--- config.mk ---
export PLATFORM = ihp-sg13g2
export DESIGN_NAME = network_interface_flat
export DESIGN_NICKNAME = d
export VERILOG_FILES = /design/src/rtl/network_interface_if.sv /design/src/rtl/network_interface.sv /design/src/flat_wrapper.sv
export SDC_FILE = /design/constraint.sdc
export NUM_CORES = 1
export LEC_CHECK = 0
export BUFFER_PORTS_ARGS = -buffer_cell sg13g2_buf_4
export CAP_MARGIN = 40
export CORE_MARGIN = 20
export CORE_UTILIZATION = 51
export DETAILED_ROUTE_END_ITERATION = 6
export GPL_TIMING_DRIVEN = 0
export PLACE_DENSITY = 0.78
export SYNTH_ARGS = -nofsm -noshare
export SYNTH_HDL_FRONTEND = slang
export SYNTH_SLANG_ARGS = --single-unit
--- constraint.sdc ---
create_clock -name clk -period 1 [get_ports clk]
set_input_delay 0.05 -clock clk [delete_from_list [all_inputs] [get_ports clk]]
set_output_delay 0.05 -clock clk [all_outputs]
set_load 0.05 [all_outputs]
--- src/rtl/network_interface_if.sv ---
// Core- and switch-facing signals of the network interface, bundled so one port carries both directions.
// slave = the interface block itself, master = the core/switch environment that drives it.
interface network_interface_if #(
  parameter int PACKET_WIDTH = 48
);
  logic                    tx_valid;
  logic                    tx_ready;
  logic [3:0]              tx_dest;
  logic [31:0]             tx_data;
  logic [PACKET_WIDTH-1:0] pkt_out;
  logic                    busy_in;
  logic [PACKET_WIDTH-1:0] pkt_in;
  logic                    busy_out;
  logic                    rx_valid;
  logic                    rx_ready;
  logic [3:0]              rx_src;
  logic [6:0]              rx_seq;
  logic [31:0]             rx_data;
  logic                    err_misroute;

  modport slave (
    input  tx_valid, tx_dest, tx_data, busy_in, pkt_in, rx_ready,
    output tx_ready, pkt_out, busy_out, rx_valid, rx_src, rx_seq, rx_data, err_misroute
  );

  modport master (
    output tx_valid, tx_dest, tx_data, busy_in, pkt_in, rx_ready,
    input  tx_ready, pkt_out, busy_out, rx_valid, rx_src, rx_seq, rx_data, err_misroute
  );
endinterface

--- src/rtl/network_interface.sv ---
// Mesh local-port NI: packetizes core TX into a FIFO toward the switch (pops while busy_in low, one flit/cycle),
// and holds one received packet for the core behind a valid/ready handshake, back-pressuring the switch with busy_out.
module network_interface #(
  parameter int ID           = 0,
  parameter int PACKET_WIDTH = 48,
  parameter int DEPTH        = 4
) (
  input  logic               clk,
  input  logic               reset,
  network_interface_if.slave ni
);
  localparam int              AW       = $clog2(DEPTH);
  localparam int              CW       = AW + 1;
  localparam logic [3:0]      NODE_ID  = 4'(ID);
  localparam logic [CW-1:0]   FULL_CNT = CW'(DEPTH);

  logic [PACKET_WIDTH-1:0] mem_q [DEPTH];
  logic [AW-1:0]           wr_ptr_q;
  logic [AW-1:0]           rd_ptr_q;
  logic [CW-1:0]           count_q;
  logic [CW-1:0]           count_d;
  logic [6:0]              seq_q;
  logic                    full;
  logic                    empty;
  logic                    push;
  logic                    pop;

  logic                    rx_full_q;
  logic [3:0]              rx_src_q;
  logic [6:0]              rx_seq_q;
  logic [31:0]             rx_data_q;
  logic                    err_q;
  logic                    capture;

  assign full  = (count_q == FULL_CNT);
  assign empty = (count_q == '0);
  assign push  = ni.tx_valid && ni.tx_ready;
  assign pop   = !empty && !ni.busy_in;

  assign ni.tx_ready = !full && !reset;
  // Head comes straight from storage, so tx_* never reaches pkt_out combinationally.
  assign ni.pkt_out  = (reset || empty) ? '0 : mem_q[rd_ptr_q];

  always_comb begin
    count_d = count_q;
    if (push && !pop) begin
      count_d = count_q + 1'b1;
    end else if (!push && pop) begin
      count_d = count_q - 1'b1;
    end
  end

  always_ff @(posedge clk) begin
    if (push) begin
      mem_q[wr_ptr_q] <= {1'b1, ni.tx_dest, NODE_ID, seq_q, ni.tx_data};
    end
  end

  always_ff @(posedge clk) begin
    if (reset) begin
      wr_ptr_q <= '0;
      rd_ptr_q <= '0;
      count_q  <= '0;
      seq_q    <= '0;
    end else begin
      count_q <= count_d;
      if (push) begin
        wr_ptr_q <= wr_ptr_q + 1'b1;
        seq_q    <= seq_q + 7'd1;
      end
      if (pop) begin
        rd_ptr_q <= rd_ptr_q + 1'b1;
      end
    end
  end

  // A valid flit arriving while full is a switch protocol violation and is dropped silently.
  assign capture = ni.pkt_in[PACKET_WIDTH-1] && !rx_full_q;

  always_ff @(posedge clk) begin
    if (reset) begin
      rx_full_q <= 1'b0;
      rx_src_q  <= '0;
      rx_seq_q  <= '0;
      rx_data_q <= '0;
      err_q     <= 1'b0;
    end else if (capture) begin
      rx_full_q <= 1'b1;
      rx_src_q  <= ni.pkt_in[42:39];
      rx_seq_q  <= ni.pkt_in[38:32];
      rx_data_q <= ni.pkt_in[31:0];
      if (ni.pkt_in[46:43] != NODE_ID) begin
        err_q <= 1'b1;
      end
    end else if (rx_full_q && ni.rx_ready) begin
      rx_full_q <= 1'b0;
    end
  end

  assign ni.busy_out     = rx_full_q || reset;
  assign ni.rx_valid     = rx_full_q && !reset;
  assign ni.rx_src       = rx_src_q;
  assign ni.rx_seq       = rx_seq_q;
  assign ni.rx_data      = rx_data_q;
  assign ni.err_misroute = err_q;
endmodule

--- src/flat_wrapper.sv ---
// flat-port wrapper written by rule: the top's interface ports become plain ports
module network_interface_flat 
#(
  parameter int ID           = 0,
  parameter int PACKET_WIDTH = 48,
  parameter int DEPTH        = 4
)
  (clk, reset, ni_tx_valid, ni_tx_dest, ni_tx_data, ni_busy_in, ni_pkt_in, ni_rx_ready, ni_tx_ready, ni_pkt_out, ni_busy_out, ni_rx_valid, ni_rx_src, ni_rx_seq, ni_rx_data, ni_err_misroute);
  network_interface_if #(.PACKET_WIDTH(PACKET_WIDTH)) ni_i ();
  input  logic clk;
  input  logic reset;
  input wire logic [$bits(ni_i.tx_valid)-1:0] ni_tx_valid;
  input wire logic [$bits(ni_i.tx_dest)-1:0] ni_tx_dest;
  input wire logic [$bits(ni_i.tx_data)-1:0] ni_tx_data;
  input wire logic [$bits(ni_i.busy_in)-1:0] ni_busy_in;
  input wire logic [$bits(ni_i.pkt_in)-1:0] ni_pkt_in;
  input wire logic [$bits(ni_i.rx_ready)-1:0] ni_rx_ready;
  output wire logic [$bits(ni_i.tx_ready)-1:0] ni_tx_ready;
  output wire logic [$bits(ni_i.pkt_out)-1:0] ni_pkt_out;
  output wire logic [$bits(ni_i.busy_out)-1:0] ni_busy_out;
  output wire logic [$bits(ni_i.rx_valid)-1:0] ni_rx_valid;
  output wire logic [$bits(ni_i.rx_src)-1:0] ni_rx_src;
  output wire logic [$bits(ni_i.rx_seq)-1:0] ni_rx_seq;
  output wire logic [$bits(ni_i.rx_data)-1:0] ni_rx_data;
  output wire logic [$bits(ni_i.err_misroute)-1:0] ni_err_misroute;
  assign ni_i.tx_valid = ni_tx_valid;
  assign ni_i.tx_dest = ni_tx_dest;
  assign ni_i.tx_data = ni_tx_data;
  assign ni_i.busy_in = ni_busy_in;
  assign ni_i.pkt_in = ni_pkt_in;
  assign ni_i.rx_ready = ni_rx_ready;
  assign ni_tx_ready = ni_i.tx_ready;
  assign ni_pkt_out = ni_i.pkt_out;
  assign ni_busy_out = ni_i.busy_out;
  assign ni_rx_valid = ni_i.rx_valid;
  assign ni_rx_src = ni_i.rx_src;
  assign ni_rx_seq = ni_i.rx_seq;
  assign ni_rx_data = ni_i.rx_data;
  assign ni_err_misroute = ni_i.err_misroute;
  network_interface #(.ID(ID), .PACKET_WIDTH(PACKET_WIDTH), .DEPTH(DEPTH)) u_core (.clk(clk), .reset(reset), .ni(ni_i));
endmodule
[Yosys cells after proc, flatten, opt, wreduce, memory -nomap -nowiden]
Memory sizes are Yosys's and may differ from the RTL's. A register that Yosys moved wholly into a read port is not among the register bits.
Index checks and enable logic that the tools add are counted.
Cells by class
  eq/ne operators: 1
  reductions and logical operators: 22
  add/sub/neg operators: 5
  multiplexer cells: 9
Operator list (number)
  48-bit 2-to-1 mux: 1
  1-bit logical AND: 8
  7-bit by 1-bit adder with 7-bit output, second input constant: 1
  1-bit zero test: 7
  3-bit 2-to-1 mux: 2
  2-bit by 1-bit adder with 2-bit output, second input constant: 2
  1-bit 2-to-1 mux: 4
  2-bit 2-to-1 mux: 2
  2-bit nonzero test: 2
  4-bit nonzero test: 1
  3-bit by 1-bit adder with 3-bit output, second input constant: 1
  3-bit equality test, second input constant: 1
  3-bit zero test: 1
  3-bit by 1-bit subtractor with 3-bit output, second input constant: 1
  1-bit logical OR: 2
  2-bit AND reduction: 1
Word-level totals
  memories kept: 1
  bits in registers: 59
  RAM bits: 172
  output and inout bits: 95
Memory list
  u_core.mem_q: words 4, width 43, rd ports 1, clocked after Yosys merged registers in 1, write ports 1, RTL line network_interface.sv:17  | logic [PACKET_WIDTH-1:0] mem_q [DEPTH];

[Depth between registers and ports, before layout]
Gate-level depths: netlist of run 1.
  word-level depth: 8
  depth in mapped cells: 8
  mapped depth without buffers: 4

[Least setup slack after synthesis of run 1]
OpenSTA, ideal clock, no wires.
  path kind: flip-flop to flip-flop
  start: register u_core.count_q[0]
  end: memory u_core.mem_q[0][34] (netlist bit)
  path slack: -0.094 ns
  data required time: 0.878 ns
  clock period less this slack: 1.094 ns
  buffers on the path: 4
  data arrival time: 0.972 ns
  stages on the path, launching flop included: 9
  cells stage by stage: dfrbpq_1 -> buf_8 -> nor2_2 -> a21o_1 -> buf_4 -> or3_1 -> buf_8 -> buf_16 -> mux2_1
Between the ends
  longest elaborated chain between the ends: 6
Ends and longest elaborated chain
  from (decl): RTL line network_interface.sv:20  | logic [CW-1:0] count_q;
  from (signal assigned): RTL line network_interface.sv:66  | count_q <= count_d;
  3-bit equality test: RTL line network_interface.sv:35  | assign full = (count_q == FULL_CNT);
  1-bit zero test: RTL line network_interface.sv:40  | assign ni.tx_ready = !full && !reset;
  1-bit logical AND: RTL line network_interface.sv:40
  1-bit logical AND: RTL line network_interface.sv:37  | assign push = ni.tx_valid && ni.tx_ready;
  1-bit 2-to-1 mux: RTL line network_interface.sv:54  | if (push) begin
  1-bit 2-to-1 mux (implied by the code): RTL line network_interface.sv:55  | mem_q[wr_ptr_q] <= {1'b1, ni.tx_dest, NODE_ID, seq_q, ni.tx_data};
  to (decl): RTL line network_interface.sv:17
Every way passes these cells.

[Worst setup path after layout of run 1]
  start: register u_core.count_q[2]
  end: memory u_core.mem_q[3][0] (netlist bit)
The elaborated chain is that of the path after synthesis.

==> impl_metrics.toml, run 1 <==
[logic_synthesis]
ys_ff_latch = 233
synth_area_um2 = 19400
synthDistinctLibCells = 31
synth_area_leader_cell = "dfrbpq_1"
ys_seq_area_frac = 0.587
syn_inst = 779
netlist_top_cells_area = "dfrbpq_1, mux2_1, mux4_1, nand2_1, a21oi_1"
synth_top_area_share = 0.587
avgSynthCellArea_um2 = 24.9
yosys_warnings = 1

[routing]
first_pass_iters = 4
wirelength_um = 44800
viasPerCell = 5.49
wl_per_cell_um = 31.5
routed-via-count = 7819
antenna_left = 0
drt_first_iter_violations = 440
drcViolationCount = 0

[critical_path]
arrival_ps = 1470
crit_start = "u_core.count_q[2]"
worst_r2r_startpoint = "u_core.count_q[2]"
critPathLaunchType = "register"
path_max_fanout = 5
critical_path_class = "register to register"
critPathRequiredTime_ps = 1170
reg2reg_slack_ps = -300
end_kind = "register"

[cts]
clk_path_buf_depth = 3
ctsRootBufferMaster = "buf_8"
insertion_delay_ps = 290
clock_tree.htree_level_count = 3
numCtsBuffers = 39
clkSinkCount = 233
clkTransAtPathRegs_ps = 30
cts_tree = "built"

[sta]
clock.fmax_mhz = 768
worstMarginPinSlew_ps = 196
setup_tns_ps = -45590
relSlewSlack = 0.922
drv_fanout = 0
rsz0062_at_grt = "true"
drv_slew = 0
hold_viol = 0
skew_ps = 6.98
setup_viol = 223
fin_ws_ps = -302
finalCritPeriodShare = 1.30
fin_crit_ps = 1300

[floorplan]
io_pins = 184
core_um2 = 36800
initial_utilization = 0.528
die_w_um = 235
n_tap_cell = 0
dieArea_um2 = 55300
die_height_um = 235
rows = 50

[worst_hold_path]
hold_class = "input port to register"
hp-start = "reset"

[placed_design]
routabilityCongestion = 0.597
post_dp_cell_area_um2 = 24100
portBuffers = 176
hpwl_um = 27500
dpl.cell_count = 1239

[pwr]
leakage_nw = 796
vdd_drop_max_mv = 37.7
power.density_nw_per_um2 = 907

[grt]
antenna_found_initial = 0
overflow = 0
grt_pass1_vias = 8592
grt_max_degree = 9
grt.total_usage = 0.103
grt_pass1_wl_um = 65200

[finish]
final_cells = 1424
area_delta_synth_final_pct = 54.6
post_route_cells_drive_above_1_share = 0.261
postLayoutCellArea_um2 = 30000
nets = 1511
utilization = 0.815
diodes = 0

[job]
cap_violations = 0

[status]
outcome = "finished with violations"
failed_checks = "setup timing"
## what timing repair did
action | CTS | global route
pin swaps | 8 | 16
setup buffers | 40 | 53
cloned | 0 | 0
hold endpoints to repair | 188 | 0
hold buffers | 80 | 0
gates resized for setup | 198 | 97
setup endpoints to repair | 257 | 267
## through the flow
stage / hold slack, ps / power [mW] / worst slack, ps
finish: 17.9 / 27.2 / -302
global route: 25.2 / 28.0 / -373
CTS: 15.9 / 26.9 / -305
detailed placement: 221 / 18.1 / -556
global placement: 220 / 18.0 / -257
floorplan: 156 / 17.1 / -82.0
## power by group
group / total [mW] / internal [mW] / switching [mW]
sequential: 15.2 / 14.6 / 0.573
clock: 8.27 / 5.45 / 2.82
combinational: 3.81 / 2.34 / 1.47
total: 27.2 / 22.4 / 4.87
## layout make-up
cell class | count | area [µm²]
plain buffers | 64 | 1450
clock inverters | 1 | 5.44
repair buffers | 372 | 6600
clock buffers | 42 | 1710
flip-flops and latches | 233 | 11400
multi-input cells | 469 | 7100
tie cells | 237 | 1720
fillers | 1104 | 6800
inverters | 6 | 32.7
## critical path, cell delays in order, from the launching register on
cell and delay (ps):
dfrbpq_1 170, buf_2 90, buf_8 80, buf_8 70, buf_8 70, a21oi_2 60, buf_2 100, nand2_2 60
buf_8 110, buf_1 90, buf_8 80, buf_8 70, mux2_1 130
## cell usage in the layout, fill, tap and decap left out, drive strengths merged, types with 2 or more instances in the layout
cell | netlist | final
buf | 69 | 398
tiehi | 1 | 233
dfrbpq | 233 | 233
mux2 | 176 | 176
nand2 | 88 | 88
dlygate4sd3 | 0 | 80
a21oi | 56 | 56
and2 | 45 | 45
mux4 | 43 | 43
nor2 | 14 | 14
nor2b | 8 | 8
inv | 6 | 7
xnor2 | 6 | 6
nand2b | 6 | 6
nand3b | 5 | 5
nand3 | 5 | 5
nor3 | 5 | 5
o21ai | 4 | 4
tielo | 1 | 4
or3 | 2 | 2
nand4 | 2 | 2
## flip-flops by register name, summed over array words and instances, names as in the netlist, 2 cells and up, named ones only
signal             cells
u_core.mem_q         172
u_core.ni.rx_data     32
u_core.ni.rx_seq       7
u_core.seq_q           7
u_core.ni.rx_src       4
u_core.count_q         3
u_core.rd_ptr_q        2
u_core.wr_ptr_q        2
## synth_stat cells
master	count
buf_4	5
a21o_1	1
nand2_1	88
a21oi_1	55
nand2b_2	1
nand3_1	5
nand2b_1	5
mux4_1	43
tielo	1
nor2_1	13
or3_1	2
nand4_1	2
or4_1	1
dfrbpq_1	233
tiehi	1
mux2_1	176
buf_2	10
xnor2_1	6
a21oi_2	1
o21ai_1	4
inv_1	6
nor3_1	5
or2_1	1
nand3b_1	5
buf_1	34
nor4_1	1
buf_8	16
nor2_2	1
and2_1	45
nor2b_1	8
buf_16	4
## layer usage
metal	global-route usage	vias up	routed length, µm
Metal5	0	-	14
Metal4	0.00135	3	1240
Metal3	0.157	167	18700
Metal2	0.265	3619	24900
Metal1	-	4030	-
## path summary, 6_finish.rpt
kind,endpoint,depth (start not counted)
max reg2reg,u_core.mem_q[3][0],12
min reg2reg,u_core.ni.rx_data[9],2
max,u_core.mem_q[3][0],12
min,u_core.ni.rx_data[15],3
## cell families (layout without fill, tap and decap cells)
logic type      count (synthesis)  in the layout  synth area share
flops                         233            233             0.587
mux                           219            219             0.249
simple gates                  183            183            0.0782
buf+inv                        75            485            0.0515
compound gates                 61             61            0.0289
xor+xnor                        6              6           0.00448
other cells                     2            237          0.000747
Power figures use the tool's default switching activity.
==> run 2: changes to the inputs <==
CORE_ASPECT_RATIO = 2   (was unset)
==> run 2 against run 1 <==
  * Critical path type is now register to output port
  * Design area increased by 2.3%
  * Largest power group unchanged
  * The run still ends with setup timing unresolved
  * Worst setup slack got worse by 18 ps
  * Clock power rose by 1%
  * First-iteration DRC count up 37%
  * Sequential power about the same
  * Power up 1.2%
  * Largest cell class unchanged
  * Final cell count grew 0.77%
==> impl_metrics.toml, run 2 (synthesized netlist as in run 1, its figures left out) <==
[grt]
grt_pass1_wl_um = 68000
grt_max_degree = 9
grt_pass1_vias = 8610
antenna_found_initial = 0
grt.total_usage = 0.109
overflow = 0

[sta]
fin_crit_ps = 1320
worstMarginPinSlew_ps = 266
drv_fanout = 0
relSlewSlack = 0.894
setup_viol = 220
fin_ws_ps = -320
skew_ps = 9.26
drv_slew = 0
hold-worst-slack_ps = 23.5
clock.fmax_mhz = 757
finalCritPeriodShare = 1.32
rsz0062_at_grt = "true"
hold_viol = 0

[placed_design]
dpl.cell_count = 1239
portBuffers = 176
hpwl_um = 28700
post_dp_cell_area_um2 = 24100
pre_cts_ws_ps = -641
routabilityCongestion = 0.590

[floorplan]
core_um2 = 37500
initial_utilization = 0.518
rows = 72
io_pins = 184
n_tap_cell = 0
dieArea_um2 = 56300
die_height_um = 316
die_w_um = 178

[finish]
diodes = 0
largest_reg_flops = 172
final_common_cell = "tiehi"
area_delta_synth_final_pct = 58.2
final_cells = 1435
post_route_cells_drive_above_1_share = 0.271
final_cell_mix = "tiehi, dfrbpq_1, mux2_1"
nets = 1522
regMostFlops = "u_core.mem_q"
postLayoutCellArea_um2 = 30700

[critical_path]
path_common_cell = "buf_4"
critPathLaunchType = "register"
reg2reg_slack_ps = -300
arrival_ps = 1270
end_kind = "output port"
critPathRequiredTime_ps = 950
path_max_fanout = 8
max_stage_delay_ps = 240
critical_path_class = "register to output port"
crit_slowest_cell = "dfrbpq_2"
crit_path_cell_trace = "buf_4 > buf_4 > mux4_1 > and2_2 > buf_8"

[routing]
first_pass_iters = 4
metal2_length_um = 29300
drcViolationCount = 0
wl_metal4_um = 2140
wl_per_cell_um = 34.0
antenna_left = 0
wirelength_um = 48800
wl_metal3_um = 17400
viasPerCell = 5.78
drt_first_iter_violations = 601
routed-via-count = 8291

[pwr]
switching_share = 0.186
pwr-share-seq = 0.553
leakage_nw = 809
power.total_mw = 27.6
combinationalPowerShare = 0.145
internal_power_mw = 22.4
p_clk_frac = 0.303
power.switching_mw = 5.14
vdd_drop_max_mv = 12.1
power.density_nw_per_um2 = 897

[cts]
clock_tree.htree_level_count = 3
clkTransAtPathRegs_ps = 30
ctsRootBufferMaster = "buf_8"
clk_path_buf_depth = 3
clkSinkCount = 233
cts_tree = "built"
numCtsBuffers = 39
insertion_delay_ps = 300

[job]
cap_violations = 0

[status]
outcome = "finished with violations"
failed_checks = "setup timing"

[worst_hold_path]
hold_class = "input port to register"
-- run 2: metrics by stage --
step                 util  TNS (ps)
finish              0.820    -45700
global route        0.820    -60670
CTS                 0.800    -57510
detailed placement  0.643   -110530
global placement    0.633    -30810
floorplan               -     -4450
-- run 2: path summary, 6_finish.rpt --
kind / startpoint / endpoint / cells past startpoint
worst max-delay path: register / ni_pkt_out[46] / 5
worst min-delay path: reset / u_core.ni.rx_data[15] / 3
worst max register to register: u_core.count_q[2] / u_core.mem_q[1][22] / 10
worst min register to register: u_core.ni.rx_seq[0] / u_core.ni.rx_seq[0] / 2
-- run 2: worst max-delay path, delay by kind of cell (launching register included) --
family | cells | cell delay [ps]
muxes | 1 | 200
and+or+nand+nor | 1 | 130
DFF | 1 | 240
buffers and inverters | 3 | 390
-- run 2: repair_timing --
item / CTS / global route
hold endpoints to repair: 188 / 0
gates resized for setup: 239 / 100
setup buffers: 64 / 35
endpoints found under the setup margin: 256 / 262
hold buffers: 80 / 0
pin swaps: 13 / 14
-- run 2: final cells by class --
type | instances | area, µm²
fill | 1119 | 6760
inverter | 6 | 32.7
sequential | 233 | 11400
timing repair buffer | 390 | 7500
multi-input combinational | 469 | 7110
clock buffer | 42 | 1710
clock inverter | 1 | 5.44
tie | 237 | 1720
buffer | 57 | 1240
-- run 2: power by group through the flow --
stage                     sequential [mW]  combinational [mW]  clock [mW]
after global placement               15.1                2.85           0
after floorplan                      15.2                1.99           0
after global routing                 15.3                4.20        8.72
after CTS                            15.1                3.65        8.31
after detailed placement             15.2                2.95           0
final                                15.2                3.99        8.35
-- run 2: metal layers --
| layer | share of wire | global-route usage |
|---|---|---|
| Metal2 | 0.60 | 0.314 |
| Metal3 | 0.36 | 0.139 |
| Metal4 | 0.044 | 0.00393 |
| Metal5 | 0 | 0 |
==> run 3: changes to the inputs <==
CELL_PAD_IN_SITES_DETAIL_PLACEMENT = 0   (was unset)
CELL_PAD_IN_SITES_GLOBAL_PLACEMENT = 1   (was unset)
CORE_UTILIZATION = 43   (was 51)
PLACE_DENSITY = 0.77   (was 0.78)
==> run 3 against run 2 <==
  * Count of clock-buffer cells in the layout did not move
  * Clock skew fell by 1.9 ps
  * The flow still finishes with violations (setup timing)
  * Routed wire length fell by 16%
  * Critical endpoint is now u_core.mem_q[2][33]
  * Sequential cell count did not move
  * Power rose by 1.6%
  * First-iteration DRC count fell by 63%
  * Global-route usage fell by 2.8 points
  * Die area rose by 15%
  * Combinational power fell by 3%
  * Final cell count rose by 0.35%
  * Register-to-register slack improved by 60 ps
==> impl_metrics.toml, run 3 (synthesized netlist as in run 1, its figures left out) <==
[status]
outcome = "finished with violations"
failed_checks = "setup timing"

[sta]
rsz0062_at_grt = "true"
hold_viol = 0
drv_slew = 0
skew_ps = 7.33
fin_crit_ps = 1240
drv_fanout = 0
setup_tns_ps = -40790
clock.fmax_mhz = 803
fin_ws_ps = -245
hold-worst-slack_ps = 42.2
setup_viol = 216
worstMarginPinSlew_ps = 256
relSlewSlack = 0.898
finalCritPeriodShare = 1.24

[grt]
grt.total_usage = 0.0814
grt_pass1_wl_um = 59900
grt_pass1_vias = 8206
overflow = 0
grt_max_degree = 9
antenna_found_initial = 0

[worst_hold_path]
hp-start = "reset"
hold_end = "u_core.ni.rx_data[16]"
hold_depth = 3
hold_class = "input port to register"

[routing]
antenna_left = 0
routed-via-count = 7480
wl_metal3_um = 16300
drt_first_iter_violations = 222
drcViolationCount = 0
top_layer = "Metal4"
viasPerCell = 5.19
metal2_length_um = 24500
first_pass_iters = 4
wirelength_um = 41100
wl_metal4_um = 296
wl_per_cell_um = 28.5

[finish]
nets = 1527
regMostFlops = "u_core.mem_q"
post_route_cells_drive_above_1_share = 0.277
final_cell_mix = "tiehi, dfrbpq_1, mux2_1"
final_cells = 1440
diodes = 0
largest_reg_flops = 172
final_common_cell = "tiehi"
area_delta_synth_final_pct = 59.5

[cts]
numCtsBuffers = 39
clock_tree.htree_level_count = 3
insertion_delay_ps = 260
clkSinkCount = 233
ctsRootBufferMaster = "buf_16"
clk_path_buf_depth = 3
clkTransAtPathRegs_ps = 20
cts_tree = "built"

[placed_design]
dpl.cell_count = 1239
hpwl_um = 29200
routabilityCongestion = 0.579
pre_cts_ws_ps = -639
portBuffers = 176

[pwr]
combinationalPowerShare = 0.138
power.switching_mw = 4.87
vdd_drop_max_mv = 11.1
power.density_nw_per_um2 = 904
p_clk_frac = 0.323
internal_power_mw = 23.1
pwr-share-seq = 0.539
power.total_mw = 28.0
switching_share = 0.174
leakage_nw = 1190

[critical_path]
worstReg2RegEnd = "u_core.mem_q[2][33]"
end_kind = "register"
arrival_ps = 1380
critPathRequiredTime_ps = 1140
path_max_fanout = 8
reg2reg_slack_ps = -240
critPathLaunchType = "register"
worst_r2r_startpoint = "u_core.count_q[1]"
rr_worst_depth = 9
critical_path_class = "register to register"
crit_start = "u_core.count_q[1]"

[job]
cap_violations = 0

[floorplan]
die_height_um = 341
n_tap_cell = 0
io_pins = 184
core_um2 = 44200
die_w_um = 190
dieArea_um2 = 64800
rows = 78
initial_utilization = 0.440
-- run 3: cell count changes in the layout (fill, tap and decap cells not counted), sizes merged --
cell,delta
buf,+4
dlygate4sd3,+1
-- run 3: area by class of cell --
class | count | area [µm²]
repair buffers | 389 | 7300
clock inverters | 1 | 5.44
plain buffers | 63 | 1480
clock buffers | 42 | 1910
flip-flops and latches | 233 | 11400
tie cells | 237 | 1720
fillers | 1772 | 13200
multi-input cells | 469 | 7130
inverters | 6 | 32.7
-- run 3: stage by stage --
stage                     utilization  area, µm²
after CTS                       0.665      29300
final                           0.702      31000
after floorplan                     -      21200
after global routing            0.702      31000
after detailed placement        0.546      24100
after global placement          0.538      23700
-- run 3: worst max path at each step --
stage | endpoint | slack (ps) | cells past startpoint
after global placement | ni_pkt_out[32] | -320 | 7
after CTS | ni_pkt_out[33] | -310 | 9
after detailed placement | ni_pkt_out[33] | -640 | 9
after floorplan | u_core.mem_q[0][34] | -80 | 8
final | u_core.mem_q[2][33] | -240 | 9
after global routing | u_core.mem_q[2][28] | -310 | 9
-- run 3: worst max-delay path: stages, from the launching register on --
cell and delay [ps]:
dfrbpq_2 200, nor2_2 50, buf_2 80, buf_2 70
a21oi_2 80, nand3b_1 180, buf_8 160, buf_16 90
buf_16 80, mux2_1 130
-- run 3: routing by layer --
| layer | global-route usage | vias up |
|---|---|---|
| Metal5 | 0 | - |
| Metal4 | 0 | 0 |
| Metal3 | 0.118 | 66 |
| Metal2 | 0.219 | 3354 |
| Metal1 | - | 4060 |
-- run 3: repair_timing --
action | CTS | global route
pin swaps | 12 | 21
endpoints found under the setup margin | 253 | 266
gates resized for setup | 216 | 133
hold buffers | 81 | 0
setup buffers | 53 | 51
endpoints found under the hold margin | 189 | 0
-- run 3: power groups by stage --
stage | logic (mW) | clock network [mW] | registers, mW
2_1_floorplan | 1.99 | 0 | 15.2
3_5_place_dp | 2.96 | 0 | 15.2
4_1_cts | 3.64 | 9.16 | 15.1
5_1_grt | 4.11 | 9.49 | 15.2
3_3_place_gp | 2.87 | 0 | 15.1
6_report | 3.87 | 9.05 | 15.1
